$ cat config.mk
export PLATFORM = ihp-sg13g2
export DESIGN_NAME = ram_bist_seq
export DESIGN_NICKNAME = d
export VERILOG_FILES = /design/src/rtl/ram_bist_seq.sv
export SDC_FILE = /design/constraint.sdc
export NUM_CORES = 1
export LEC_CHECK = 0
export BUFFER_PORTS_ARGS = -buffer_cell sg13g2_buf_1
export CORE_AREA = 20 20 139 142
export CTS_CLUSTER_DIAMETER = 40
export CTS_CLUSTER_SIZE = 6
export DETAILED_ROUTE_END_ITERATION = 6
export DIE_AREA = 0 0 159 162
export PLACE_DENSITY = 0.7
export SLEW_MARGIN = 20
export SYNTH_ARGS = -nofsm -noshare
export SYNTH_HDL_FRONTEND = slang
export SYNTH_SLANG_ARGS = --single-unit
$ cat constraint.sdc
create_clock -name Clk -period 2.1 [get_ports Clk]
set_clock_uncertainty 0.15 [all_clocks]
set_input_delay 0.105 -clock Clk [delete_from_list [all_inputs] [get_ports Clk]]
set_output_delay 0.105 -clock Clk [all_outputs]
set_load 0.02 [all_outputs]
$ cat src/rtl/ram_bist_seq.sv
// March-style RAM self-test sequencer: writes a selectable pattern to every word,
// reads it all back through a 1-cycle synchronous RAM, and reports mismatches.
module ram_bist_seq #(
  parameter int unsigned ADDR_W = 6
) (
  input  logic              Clk,
  input  logic              Rst_n,
  input  logic              Start,
  input  logic              Abort,
  input  logic [1:0]        Pattern_Sel,
  output logic [ADDR_W-1:0] Mem_Addr,
  output logic              Mem_Write,
  output logic [31:0]       M_W_Data,
  input  logic [31:0]       M_R_Data,
  output logic              Busy,
  output logic              Done,
  output logic              Pass,
  output logic [7:0]        Err_Cnt,
  output logic [ADDR_W-1:0] First_Err_Addr
);

  typedef enum logic [2:0] {
    S_IDLE  = 3'd0,
    S_WRITE = 3'd1,
    S_READ  = 3'd2,
    S_DRAIN = 3'd3,
    S_DONE  = 3'd4
  } state_e;

  localparam logic [ADDR_W-1:0] LAST_ADDR = '1;
  localparam logic [7:0]        ERR_MAX   = 8'hFF;

  state_e state_q, state_d;

  logic [1:0]        sel_q, sel_d;
  logic [ADDR_W-1:0] mem_addr_q, mem_addr_d;
  logic              mem_write_q, mem_write_d;
  logic [31:0]       wdata_q, wdata_d;
  logic              busy_q, busy_d;
  logic              done_q, done_d;
  logic              pass_q, pass_d;
  logic [7:0]        err_q, err_d;
  logic [ADDR_W-1:0] first_err_q, first_err_d;
  logic              cmp_vld_q, cmp_vld_d;
  logic [ADDR_W-1:0] cmp_addr_q, cmp_addr_d;

  logic              running_c;
  logic              last_addr_c;
  logic              mismatch_c;
  logic [ADDR_W-1:0] addr_inc_c;
  logic [7:0]        err_upd_c;
  logic [ADDR_W-1:0] first_upd_c;

  function automatic logic [31:0] pattern(input logic [1:0] sel, input logic [ADDR_W-1:0] a);
    logic [7:0]  byte_v;
    logic [31:0] rep;
    logic [31:0] res;
    byte_v = 8'(a);
    rep    = {byte_v, byte_v, byte_v, byte_v};
    case (sel)
      2'b00:   res = 32'h0002_0003;
      2'b01:   res = rep;
      2'b10:   res = 32'h1234_5678 ^ rep;
      default: res = a[0] ? 32'h5555_5555 : 32'hAAAA_AAAA;
    endcase
    return res;
  endfunction

  assign running_c   = (state_q == S_WRITE) || (state_q == S_READ) || (state_q == S_DRAIN);
  assign last_addr_c = (mem_addr_q == LAST_ADDR);
  assign addr_inc_c  = mem_addr_q + ADDR_W'(1);

  // Compare the word the RAM captured on the previous edge; an abort discards it.
  assign mismatch_c  = cmp_vld_q && !Abort && (M_R_Data != pattern(sel_q, cmp_addr_q));
  assign err_upd_c   = (mismatch_c && (err_q != ERR_MAX)) ? err_q + 8'd1 : err_q;
  assign first_upd_c = (mismatch_c && (err_q == 8'd0)) ? cmp_addr_q : first_err_q;

  always_ff @(posedge Clk or negedge Rst_n) begin
    if (!Rst_n) state_q <= S_IDLE;
    else        state_q <= state_d;
  end

  always_comb begin
    state_d = state_q;
    case (state_q)
      S_IDLE:  if (Start) state_d = S_WRITE;
      S_WRITE: if (Abort) state_d = S_IDLE; else if (last_addr_c) state_d = S_READ;
      S_READ:  if (Abort) state_d = S_IDLE; else if (last_addr_c) state_d = S_DRAIN;
      S_DRAIN: state_d = Abort ? S_IDLE : S_DONE;
      S_DONE:  state_d = S_IDLE;
      default: state_d = S_IDLE;
    endcase
  end

  always_comb begin
    sel_d       = sel_q;
    mem_addr_d  = mem_addr_q;
    mem_write_d = mem_write_q;
    wdata_d     = wdata_q;
    busy_d      = busy_q;
    done_d      = 1'b0;
    pass_d      = pass_q;
    err_d       = err_upd_c;
    first_err_d = first_upd_c;
    cmp_vld_d   = 1'b0;
    cmp_addr_d  = cmp_addr_q;
    if (running_c && Abort) begin
      mem_addr_d  = '0;
      mem_write_d = 1'b0;
      busy_d      = 1'b0;
      pass_d      = 1'b0;
    end else begin
      case (state_q)
        S_IDLE: begin
          if (Start) begin
            sel_d       = Pattern_Sel;
            mem_addr_d  = '0;
            mem_write_d = 1'b1;
            wdata_d     = pattern(Pattern_Sel, '0);
            busy_d      = 1'b1;
            pass_d      = 1'b0;
            err_d       = 8'd0;
            first_err_d = '0;
          end
        end
        S_WRITE: begin
          if (last_addr_c) begin
            mem_write_d = 1'b0;
            mem_addr_d  = '0;
          end else begin
            mem_addr_d = addr_inc_c;
            wdata_d    = pattern(sel_q, addr_inc_c);
          end
        end
        S_READ: begin
          cmp_vld_d  = 1'b1;
          cmp_addr_d = mem_addr_q;
          mem_addr_d = last_addr_c ? '0 : addr_inc_c;
        end
        S_DRAIN: begin
          busy_d = 1'b0;
          done_d = 1'b1;
          pass_d = (err_upd_c == 8'd0);
        end
        default: ;
      endcase
    end
  end

  always_ff @(posedge Clk or negedge Rst_n) begin
    if (!Rst_n) begin
      sel_q       <= 2'b00;
      mem_addr_q  <= '0;
      mem_write_q <= 1'b0;
      wdata_q     <= 32'd0;
      busy_q      <= 1'b0;
      done_q      <= 1'b0;
      pass_q      <= 1'b0;
      err_q       <= 8'd0;
      first_err_q <= '0;
      cmp_vld_q   <= 1'b0;
      cmp_addr_q  <= '0;
    end else begin
      sel_q       <= sel_d;
      mem_addr_q  <= mem_addr_d;
      mem_write_q <= mem_write_d;
      wdata_q     <= wdata_d;
      busy_q      <= busy_d;
      done_q      <= done_d;
      pass_q      <= pass_d;
      err_q       <= err_d;
      first_err_q <= first_err_d;
      cmp_vld_q   <= cmp_vld_d;
      cmp_addr_q  <= cmp_addr_d;
    end
  end

  assign Mem_Addr       = mem_addr_q;
  assign Mem_Write      = mem_write_q;
  assign M_W_Data       = wdata_q;
  assign Busy           = busy_q;
  assign Done           = done_q;
  assign Pass           = pass_q;
  assign Err_Cnt        = err_q;
  assign First_Err_Addr = first_err_q;

endmodule

# Yosys cells after proc, flatten, opt, wreduce, memory -nomap -nowiden
# Cells that the tools add are included.
[totals]
ff_bits = 68
in_bits = 38
out_inout_bits = 56
word_cells = 98
[classes]
n_addsub = 2
n_eq_ne = 16
n_mux = 40
bitwise = 3
n_reduce_logical = 25
[op_table]
columns = ["cell", "count"]
rows = [
  ["case mux 32 bit (3 select lines)", 3],
  ["two-way mux 32 bit", 4],
  ["case mux 32 bit (2 select lines)", 1],
  ["two-way mux 6 bit", 7],
  ["two-way mux 8 bit", 4],
  ["!= test 32 bit", 1],
  ["inverter 13 bit", 2],
  ["two-way mux 3 bit", 6],
  ["zero test 8 bit", 2],
  ["case mux 3 bit (4 select lines)", 1],
  ["case mux 6 bit (2 select lines)", 1],
  ["two-way mux 1 bit", 10],
  ["!= test 3 bit (second input constant)", 3],
  ["AND reduction 3 bit", 3],
  ["nonzero test 3 bit", 3],
  ["adder 8 x 1 -> 8 bit (second input constant)", 1],
  ["!= test 8 bit (second input constant)", 1],
  ["adder 6 x 1 -> 6 bit (second input constant)", 1],
  ["equality test 3 x 2 -> 1 bit (second input constant)", 2],
  ["equality test 6 bit (second input constant)", 1],
  ["case mux 1 bit (2 select lines)", 3],
  ["AND reduction 2 bit", 3],
  ["logical AND 1 bit", 5],
  ["equality test 2 x 1 -> 1 bit (second input constant)", 2],
  ["12 further kinds", 16],
]

# Longest topological paths before layout
# Gate-level depths: netlist of run 1.
[depth]
word_depth = 9
ltp_mapped = 14
depth_no_buf = 8

# Least setup slack after synthesis of run 1
# Ideal clock, no wire load.
[synth_path]
kind = "reg2reg"
startpoint = "register sel_q[1]"
endpoint = "register err_q[1], in the netlist Err_Cnt[1]"
setup_time_ns = 0.128
t_arrival_ns = 1.543
required_time_ns = 1.822
path_slack_ns = 0.279
stages_incl_launch_ff = 11
n_path_buf = 2
period_less_slack_ns = 1.821
path_cell_list = "dfrbpq_1 > buf_16 > mux2_1 > a22oi_1 > or2_1 > and4_1 > nand4_1 > nor4_2 > buf_8 > o21ai_1 > a21oi_2"
[synth_via]
elab_chain_len = 9
elab_cells_between_ends = 11
classes_between = "3 x eq/ne; 5 x mux; 3 x reduce/logical"
[synth_lines]
columns = ["element", "line", "source"]
rows = [
  ["from (decl)", "35", "logic [1:0] sel_q, sel_d;"],
  ["from (signal assigned)", "164", "sel_q <= sel_d;"],
  ["equality test 2 bit, or another cell as far along", "60", "case (sel)"],
  ["case mux 32 bit (3 select lines) (*)", "60", ""],
  ["!= test 32 bit (*)", "74", "assign mismatch_c = cmp_vld_q && !Abort && (M_R_Data != pattern(sel_q, cmp_addr_q));"],
  ["logical AND 1 bit (*)", "74", ""],
  ["logical AND 1 bit (*)", "75", "assign err_upd_c = (mismatch_c && (err_q != ERR_MAX)) ? err_q + 8'd1 : err_q;"],
  ["two-way mux 8 bit (*)", "75", ""],
  ["two-way mux 8 bit", "115", "if (Start) begin"],
  ["two-way mux 8 bit", "113", "case (state_q)"],
  ["two-way mux 8 bit (*)", "107", "if (running_c && Abort) begin"],
  ["named net err_d[1]", "42", "logic [7:0] err_q, err_d;"],
  ["to (signal assigned)", "171", "err_q <= err_d;"],
  ["to (decl)", "42", ""],
]
# Mark *: on every way through the listed nets, which the timed path passes. The rest lies on a longest branch.
# A chain may end at the register's enable or synchronous reset.

# Final worst setup path of run 1
[layout_path]
startpoint = "register sel_q[1]"
endpoint = "register first_err_q[4], in the netlist First_Err_Addr[4]"
[layout_via]
elab_chain_len = 9
elab_cells_between_ends = 11
classes_between = "3 x eq/ne; 5 x mux; 3 x reduce/logical"
[layout_lines]
columns = ["element", "line", "source"]
rows = [
  ["equality test 2 bit, or another cell as far along", "60", ""],
  ["case mux 32 bit (3 select lines) (*)", "60", ""],
  ["!= test 32 bit (*)", "74", ""],
  ["logical AND 1 bit (*)", "74", ""],
  ["logical AND 1 bit (*)", "76", "assign first_upd_c = (mismatch_c && (err_q == 8'd0)) ? cmp_addr_q : first_err_q;"],
  ["two-way mux 6 bit (*)", "76", ""],
  ["two-way mux 6 bit", "115", ""],
  ["two-way mux 6 bit", "113", ""],
  ["two-way mux 6 bit (*)", "107", ""],
  ["named net first_err_d[4]", "43", "logic [ADDR_W-1:0] first_err_q, first_err_d;"],
  ["to (signal assigned)", "172", "first_err_q <= first_err_d;"],
  ["to (decl)", "43", ""],
]
# Marked as above.

==> results of run 1 <==
==> power by group <==
| group | total, uW | switching (uW) | internal [uW] |
|---|---|---|---|
| registers | 1480 | 56.2 | 1420 |
| clock network | 387 | 220 | 167 |
| logic | 672 | 428 | 244 |
==> per-stage QoR <==
stage	cells	total power, uW	util	area, um2	worst slack, ps
finish	553	2530	0.513	7130	113
global route	553	2670	0.513	7130	9.37
CTS	549	2550	0.511	7090	83.4
detailed placement	531	2160	0.495	6880	97.7
global placement	531	2150	0.495	6880	128
floorplan	457	2020	-	6540	279
==> layer usage <==
| metal | global-route usage | share of wire | vias up |
|---|---|---|---|
| Metal5 | 0 | 0 | - |
| Metal4 | 0 | 0.011 | 0 |
| Metal3 | 0.118 | 0.47 | 43 |
| Metal2 | 0.176 | 0.52 | 1543 |
| Metal1 | - | - | 1796 |
==> path summary, 6_finish.rpt <==
check	from	to	slack, ps	cells after the start
worst max-delay path	sel_q[1]$_DFFE_PN0P_	First_Err_Addr[4]$_DFF_PN0_	110	11
worst min-delay path	Rst_n	state_q[1]$_DFFE_PN0P_	10	1
worst max register to register	sel_q[1]$_DFFE_PN0P_	First_Err_Addr[4]$_DFF_PN0_	110	11
worst min register to register	M_W_Data[0]$_DFFE_PN0P_	M_W_Data[0]$_DFFE_PN0P_	150	2
max in group asynchronous	Rst_n	cmp_addr_q[3]$_DFFE_PN0P_	1240	3
min in group Clk	Abort	state_q[2]$_DFFE_PN0P_	70	3
==> synth_stat cells, types with 12 or more instances <==
master | n | area, um2
o21ai_1 | 51 | 463
a21o_1 | 13 | 165
a21oi_1 | 31 | 281
dfrbpq_1 | 50 | 2450
and2_1 | 12 | 109
nand3_1 | 17 | 154
inv_1 | 17 | 92.5
nand2_1 | 35 | 254
buf_1 | 40 | 290
nor2_1 | 38 | 276
mux2_1 | 17 | 308
==> flip-flops by register name, indices dropped and copies added, names as in the netlist, 2 cells and up <==
signal / count
Err_Cnt: 8
state_q: 3
sel_q: 2
First_Err_Addr: 6
Mem_Addr: 6
cmp_addr_q: 6
M_W_Data: 14
==> what timing repair did <==
| item | CTS | global route |
|---|---|---|
| endpoints found under the setup margin | 0 | 12 |
| hold buffers | 3 | 0 |
| resized for setup | 0 | 1 |
| setup buffers | 0 | 4 |
| endpoints found under the hold margin | 3 | 0 |
==> layout make-up <==
cell class / instances / area [um2]
inverter: 17 / 92.5
timing repair buffer: 142 / 1070
clock buffer: 9 / 131
multi-input combinational: 329 / 3350
fill: 840 / 6770
clock inverter: 6 / 32.7
sequential: 50 / 2450
==> cell families after synthesis <==
logic type | synth area share
and+or+nand+nor | 0.258
DFF | 0.375
muxes | 0.0472
buffers and inverters | 0.113
AOI/OAI and AO/OA | 0.196
xor gates and xnor gates | 0.0111
==> run metrics, run 1 <==
status=finished, final reports clean; Seq cells post-synth=50; Slowest-stage cell, CP=dfrbpq_1; CP Max Fanout=8; pin count of the biggest net entering global routing=9; vias=3,382; Skew-Pair Late Insertion Delay=240 ps; routed length on Metal3=6.24 mm; PwrDens=356 nW/um2; commonest cells after routing, fill and taps aside=buf_1, o21ai_1, dfrbpq_1; CP top delay family=simple AND/OR/NAND/NOR gates; synth unique cells=37; Root Buffer=buf_4; worst-path cell chain=buf_1, buf_1, nand2b_1, a21oi_1, a21o_1, a221oi_1, or4_1, or4_1, buf_1, nand4_1, a21oi_2; sequential fraction of the synthesis area=0.375; WP data required=2060 ps; CTS sink cnt=50; max-slew violations=0; Die Area=25,800 um2; Hold Crit Class=input port to async pin; most common cell after layout, fill and taps aside=buf_1; vias per cell=6.12; Well Taps=0; CP Capture Type=register; clk buf depth=2; Num CTS Buffers=9; GRT overflow=0; n_diodes=0; Detail Placement HPWL=10.8 mm; Global Route Usage Sum=0.0719; post-layout min period=1990 ps; Area growth syn-to-layout=9.05%; DR DRC count=0; Synth Flop Type=dfrbpq_1; layout cell share with drive strength beyond 1=0.0579; Metal4 wire len=154 um; first-pass GRT wire length=21.6 mm; DRT iter0 DRCs=204; relative max-transition margin=0.847; Final nets=587; max-fanout violation count=0; setup TNS after final layout=0 ps; crit path DAT=1940 ps; DRT Pass-1 Iters=5; CP Class=register to register; Initial Util=0.470; drt wl/cell=24.2 um; Final setup viols=0; initial antenna violation count=0; CP bufs+invs=3; CP most frequent cell=buf_1; Final Wtd Congestion=0.545; Routed Antenna Nets=0; Core Area=13,900 um2; Chip Width=159 um; Post-Syn Area=6540 um2; Die H=162 um; Avg Inst Size Synth=14.3 um2; Yosys Warn Count=1; Critical Path Source Type=register; TritonCTS clock tree=done; Synth Instances=457; Post-Route WL=13.4 mm; vias in the first global route=3,402; row cnt=31; wire length on Metal2=7.00 mm; Final period util=0.946; delay of the slowest critical-path stage=260 ps; syn_nets=495; Worst-path clk slew=50 ps; leakage power=0.447 uW; CTS H-Tree Depth=3; Max IR drop VDD=7.31 mV; f_max=503 MHz; Worst Max-Slew Pin Slew=384 ps; Max-Cap Viols=0; IO Port Bufs=93; RSZ-0062 raised after global routing=false; Hold Violations, Final=0; Top Ports=94; WHS=10.2 ps
(Power assumes the default switching activity.)
==> inputs of run 2 (changes only) <==
--- a/config.mk
+++ b/config.mk
@@ -11,7 +11,8 @@
 export CTS_CLUSTER_SIZE = 6
 export DETAILED_ROUTE_END_ITERATION = 6
 export DIE_AREA = 0 0 159 162
-export PLACE_DENSITY = 0.7
+export GPL_TIMING_DRIVEN = 0
+export PLACE_DENSITY = 0.8
 export SLEW_MARGIN = 20
 export SYNTH_ARGS = -nofsm -noshare
 export SYNTH_HDL_FRONTEND = slang
==> run 2 against run 1 <==
Fmax shrank 4.0%. Flip-flop and latch count is the same. Critical path depth grew 4. Critical path type unchanged. Wire length grew 17%. Clock power shrank 2%. Sequential share of layout area shrank 3.2 points. Cell area grew 10%. Clock-buffer cell count is the same. Cell count grew 8.7%. Via count grew 12%. Worst setup slack lost 84 ps. Total power grew 8.3%. Largest cell class unchanged.
==> run metrics, run 2 (synthesis results as in run 1) <==
Worst-path clk slew=50 ps (about the same); Hold Violations, Final=0 (unchanged); PwrDens=349 nW/um2 (was 356 nW/um2); RSZ-0062 raised after global routing=true (was false); vias in the first global route=3,621 (was 3,402); Hold Crit Class=input port to register (was input port to async pin); Routed Antenna Nets=0 (unchanged); fill count=774 (was 840); Well Taps=0 (unchanged); relative max-transition margin=0.896 (was 0.847); initial antenna violation count=0 (unchanged); max-slew violations=0 (unchanged); IO Port Bufs=91 (was 93); post-layout min period=2070 ps (was 1990 ps); drt wl/cell=26.1 um (was 24.2 um); status=finished, final reports clean (unchanged); commonest cells after routing, fill and taps aside=buf_1, o21ai_1, dfrbpq_1 (unchanged); Die Area=25,800 um2 (unchanged); final core utilization=0.566 (was 0.513); Core Area=13,900 um2 (unchanged); Initial Util=0.470 (unchanged); pin count of the biggest net entering global routing=9 (unchanged); DR DRC count=0 (unchanged); leakage power=0.425 uW (was 0.447 uW); WHS=20.6 ps (was 10.2 ps); CP Max Fanout=8 (unchanged); Cell Area, Placed=7410 um2 (was 6880 um2); first-pass GRT wire length=23.6 mm (was 21.6 mm); Skew-Pair Late Insertion Delay=240 ps (about the same); Global Route Usage Sum=0.0791 (was 0.0719); Worst Max-Slew Pin Slew=260 ps (was 384 ps); Final nets=635 (was 587); row cnt=31 (unchanged); max-fanout violation count=0 (unchanged); Post-Route WL=15.7 mm (was 13.4 mm); Critical Path Source Type=register (unchanged); Detail Placement HPWL=12.2 mm (was 10.8 mm); CTS H-Tree Depth=3 (unchanged); Root Buffer=buf_4 (unchanged); CTS sink cnt=50 (unchanged); Tot Pwr=2750 uW (was 2530 uW); Final setup viols=0 (unchanged); vias per cell=6.32 (was 6.12); CP Capture Type=register (unchanged); Chip Width=159 um (unchanged); number of flip-flops in the largest register=14 (unchanged); f_max=483 MHz (was 503 MHz); WP data required=2050 ps (was 2060 ps); setup TNS after final layout=0 ps (unchanged); Max IR drop VDD=4.54 mV (was 7.31 mV); crit path DAT=2020 ps (was 1940 ps); Final period util=0.986 (was 0.946); TritonCTS clock tree=done (unchanged); Top Ports=94 (unchanged); layout cell share with drive strength beyond 1=0.113 (was 0.0579); clk buf depth=2 (unchanged); Die H=162 um (unchanged); Num CTS Buffers=9 (unchanged); GRT overflow=0 (unchanged); vias=3,801 (was 3,382); CP Class=register to register (unchanged); DRT iter0 DRCs=311 (was 204); Area growth syn-to-layout=20.4% (was 9.05%); DRT Pass-1 Iters=4 (was 5); Final Cell Area=7870 um2 (was 7130 um2); most common cell after layout, fill and taps aside=buf_1 (unchanged); n_diodes=0 (unchanged); Final Wtd Congestion=0.562 (was 0.545); Max-Cap Viols=0 (unchanged)
[run 2: final cells by class]
| cell class | instances | area (um2) | area share |
|---|---|---|---|
| Clock buffer | 9 | 131 | 0.0166 |
| Inverter | 17 | 92.5 | 0.0118 |
| Buffer | 56 | 584 | 0.0742 |
| Sequential cell | 50 | 2450 | 0.312 |
| Multi-Input combinational cell | 329 | 3370 | 0.428 |
| Timing Repair Buffer | 134 | 1210 | 0.154 |
| Clock inverter | 6 | 32.7 | 0.00415 |
[run 2: final timing paths]
path / from / endpoint / slack [ps] / cells past startpoint
max: sel_q[0]$_DFFE_PN0P_ / First_Err_Addr[4]$_DFF_PN0_ / 30 / 15
min: Pattern_Sel[1] / sel_q[1]$_DFFE_PN0P_ / 20 / 2
max reg2reg: sel_q[0]$_DFFE_PN0P_ / First_Err_Addr[4]$_DFF_PN0_ / 30 / 15
min reg2reg: M_W_Data[0]$_DFFE_PN0P_ / M_W_Data[0]$_DFFE_PN0P_ / 140 / 2
max in group asynchronous: Rst_n / First_Err_Addr[5]$_DFF_PN0_ / 1240 / 4
min in group asynchronous: Rst_n / cmp_addr_q[2]$_DFFE_PN0P_ / 170 / 3
[run 2: worst max-delay path: stages, from the launching register on]
cell	delay (ps)
dfrbpq_1	190
buf_8	80
buf_8	70
buf_8	70
buf_8	80
inv_1	100
a21oi_1	110
o21ai_1	100
a221oi_1	180
nand4_1	140
buf_2	120
nor4_2	160
buf_2	140
buf_16	90
o21ai_1	80
a21oi_2	90
[run 2: what timing repair did]
action / CTS / global route
resized for setup: 25 / 18
setup buffers: 6 / 6
endpoints found under the setup margin: 29 / 28
hold buffers: 2 / 0
pin swaps: 6 / 14
hold endpoints to repair: 2 / 0
[run 2: stage by stage]
stage / instances / setup slack [ps]
floorplan: 457 / 279
global placement: 548 / 5.90
detailed placement: 577 / -929
CTS: 598 / -3.58
global route: 601 / -21.8
finish: 601 / 29.1
[run 2: per-layer routing]
metal / routed length [um] / GRT usage
Metal5: 19 / 0
Metal4: 754 / 0.000894
Metal3: 6530 / 0.115
Metal2: 8370 / 0.214
[run 2: power breakdown]
part           internal, uW  switching [uW]
combinational           398             499
clock                   167             213
sequential             1420            47.4
total                  1990             760
==> inputs of run 3 (changes only) <==
--- a/config.mk
+++ b/config.mk
@@ -6,13 +6,13 @@
 export NUM_CORES = 1
 export LEC_CHECK = 0
 export BUFFER_PORTS_ARGS = -buffer_cell sg13g2_buf_1
-export CORE_AREA = 20 20 139 142
+export CORE_AREA = 22 22 141 144
 export CTS_CLUSTER_DIAMETER = 40
 export CTS_CLUSTER_SIZE = 6
 export DETAILED_ROUTE_END_ITERATION = 6
-export DIE_AREA = 0 0 159 162
+export DIE_AREA = 0 0 163 166
 export GPL_TIMING_DRIVEN = 0
-export PLACE_DENSITY = 0.8
+export PLACE_DENSITY_LB_ADDON = 0.3
 export SLEW_MARGIN = 20
 export SYNTH_ARGS = -nofsm -noshare
 export SYNTH_HDL_FRONTEND = slang
==> run 3 against run 2 <==
The run now ends with setup timing unresolved. Wire length decreased by 2.4%. Fmax fell by 1.6%. Cell area is 1.8% higher. Die area up 5.0%. Worst hold slack better by 65 ps. First-iteration DRC count is 18% lower. Worst setup slack worse by 33 ps. Combinational power grew 3.3%. Cell count increased by 0.67%. Non-clock buffer count grew 4.
==> run metrics, run 3 (synthesis results as in run 1) <==
vias per cell=6.08 (was 6.32); Clock power frac=0.139 (was 0.138); DR DRC count=0 (unchanged); DRT Pass-1 Iters=4 (unchanged); RSZ-0062 raised after global routing=true (unchanged); fin cells=605 (was 601); fill count=815 (was 774); Final Wtd Congestion=0.528 (was 0.562); crit path DAT=2060 ps (was 2020 ps); IO Port Bufs=91 (unchanged); sequential cell area=2450 um2 (about the same); Skew-Pair Late Insertion Delay=230 ps (was 240 ps); Core Area=14,300 um2 (was 13,900 um2); Well Taps=0 (unchanged); CP Capture Type=register (unchanged); Top Ports=94 (unchanged); Seq pwr share=0.527 (was 0.535); Num CTS Buffers=9 (unchanged); PwrDens=347 nW/um2 (was 349 nW/um2); status=finished, violations left (was finished, final reports clean); Hold Violations, Final=0 (unchanged); Routed Antenna Nets=0 (unchanged); CP Class=register to register (unchanged); Chip Width=163 um (was 159 um); Final period util=1.00 (was 0.986); pin count of the biggest net entering global routing=9 (unchanged); number of flip-flops in the largest register=14 (unchanged); GRT overflow=0 (unchanged); f_max=475 MHz (was 483 MHz); vias=3,678 (was 3,801); setup ws final=-4.14 ps (was 29.1 ps); Root Buffer=buf_4 (unchanged); Hold Crit Class=input port to register (unchanged); Detail Placement HPWL=12.1 mm (was 12.2 mm); reg2reg start=sel_q[0]$_DFFE_PN0P_ (unchanged); Internal Power=2010 uW (was 1990 uW); CP Max Fanout=8 (unchanged); row cnt=32 (was 31); first-pass GRT wire length=23.6 mm (unchanged); clk buf depth=2 (unchanged); Die Area=27,100 um2 (was 25,800 um2); delay of the slowest critical-path stage=210 ps (was 190 ps); dpl cells=575 (was 577); Worst Max-Slew Pin Slew=245 ps (was 260 ps); Final setup viols=1 (was 0); HP Start=Abort (was Pattern_Sel[1]); Slowest-stage cell, CP=nand4_1 (was dfrbpq_1); max-fanout violation count=0 (unchanged); Area growth syn-to-layout=22.5% (was 20.4%); CTS H-Tree Depth=3 (unchanged); n_diodes=0 (unchanged); most common cell after layout, fill and taps aside=buf_1 (unchanged); WP data required=2060 ps (was 2050 ps); layout cell share with drive strength beyond 1=0.119 (was 0.113); failing checks=setup timing; Logic pwr share=0.334 (was 0.327); Max IR drop VDD=3.69 mV (was 4.54 mV); Worst-path clk slew=50 ps (about the same); leakage power=0.441 uW (was 0.425 uW); Post-Route WL=15.3 mm (was 15.7 mm); multi-input logic area=3390 um2 (was 3370 um2); relative max-transition margin=0.902 (was 0.896); WHS=85.6 ps (was 20.6 ps); crit path launch=sel_q[0]$_DFFE_PN0P_ (unchanged); Max-Cap Viols=0 (unchanged); CTS sink cnt=50 (unchanged); commonest cells after routing, fill and taps aside=buf_1, o21ai_1, dfrbpq_1 (unchanged); max-slew violations=0 (unchanged); Global Route Usage Sum=0.0746 (was 0.0791); Die H=166 um (was 162 um); TritonCTS clock tree=done (unchanged); post-layout min period=2100 ps (was 2070 ps); switching part of the total=0.275 (was 0.277); DRT iter0 DRCs=256 (was 311); worst-path cell chain=buf_8, buf_8, buf_8, buf_8, nor4_2, o21ai_1, a221oi_1, nand4_1, buf_1, nor4_2, buf_8, buf_16, o21ai_1, a21oi_2 (was buf_8, buf_8, buf_8, buf_8, inv_1, a21oi_1, o21ai_1, a221oi_1, nand4_1, buf_2, nor4_2, buf_2, buf_16, o21ai_1, a21oi_2); Final nets=639 (was 635); drt wl/cell=25.3 um (was 26.1 um); CP most frequent cell=buf_8 (unchanged); Initial Util=0.456 (was 0.470); initial antenna violation count=0 (unchanged); switching power of the nets=764 uW (was 760 uW); vias in the first global route=3,643 (was 3,621); Critical Path Source Type=register (unchanged)
run 3: changes by cell type in the layout (fill, tap and decap cells not counted), sizes merged:
cell,change
dlygate4sd3,+1
buf,+3
run 3: what timing repair did:
| action | in CTS | in global routing |
|---|---|---|
| pin swaps | 7 | 21 |
| gates resized for setup | 31 | 19 |
| hold buffers | 3 | 0 |
| setup buffers | 8 | 7 |
| endpoints found under the setup margin | 29 | 26 |
| endpoints found under the hold margin | 3 | 0 |
run 3: worst max-delay path, delay by kind of cell, from the launching register on:
| kind | cells | cell delay, ps |
|---|---|---|
| AO/OA/AOI/OAI | 4 | 440 |
| AND/OR/NAND/NOR | 3 | 550 |
| buffers and inverters | 7 | 640 |
| flip-flops | 1 | 190 |
run 3: area by class of cell:
type / instances / share of cell area
Inverter: 17 / 0.0118
Multi-Input combinational cell: 329 / 0.424
Timing Repair Buffer: 136 / 0.155
Clock inverter: 6 / 0.00408
Clock buffer: 9 / 0.0163
Sequential cell: 50 / 0.306
Buffer: 58 / 0.0827
run 3: stage by stage:
stage	worst slack (ps)	cell area, um2	total power (uW)	TNS, ps	util
5_1_grt	-94.5	8010	2900	-875	0.558
4_1_cts	11.2	7770	2730	0	0.542
3_3_place_gp	6.65	7200	2250	0	0.502
6_report	-4.14	8010	2780	-4.14	0.558
2_1_floorplan	279	6540	2020	0	-
3_5_place_dp	-875	7390	2290	-13400	0.515
run 3: layer usage:
metal | track usage | wire, um
Metal4 | 0.000165 | 535
Metal2 | 0.192 | 8130
Metal5 | 0 | 0
Metal3 | 0.114 | 6650
run 3: path summary, 6_finish.rpt:
path                                                to  slack, ps  depth (start not counted)
max                        First_Err_Addr[3]$_DFF_PN0_         -4                         14
min                             state_q[2]$_DFFE_PN0P_         90                          3
max reg2reg                First_Err_Addr[3]$_DFF_PN0_         -4                         14
min reg2reg                    M_W_Data[0]$_DFFE_PN0P_        150                          2
max in group asynchronous       state_q[2]$_DFFE_PN0P_       1030                          4
min in group asynchronous      Mem_Addr[3]$_DFFE_PN0P_        140                          2
run 3: power by group through the flow:
stage	Sequential, uW	Combinational [uW]	Clock [uW]
after floorplan	1530	487	0
after global placement	1480	770	0
after detailed placement	1480	807	0
after CTS	1470	869	395
after global routing	1470	996	426
final	1470	927	386
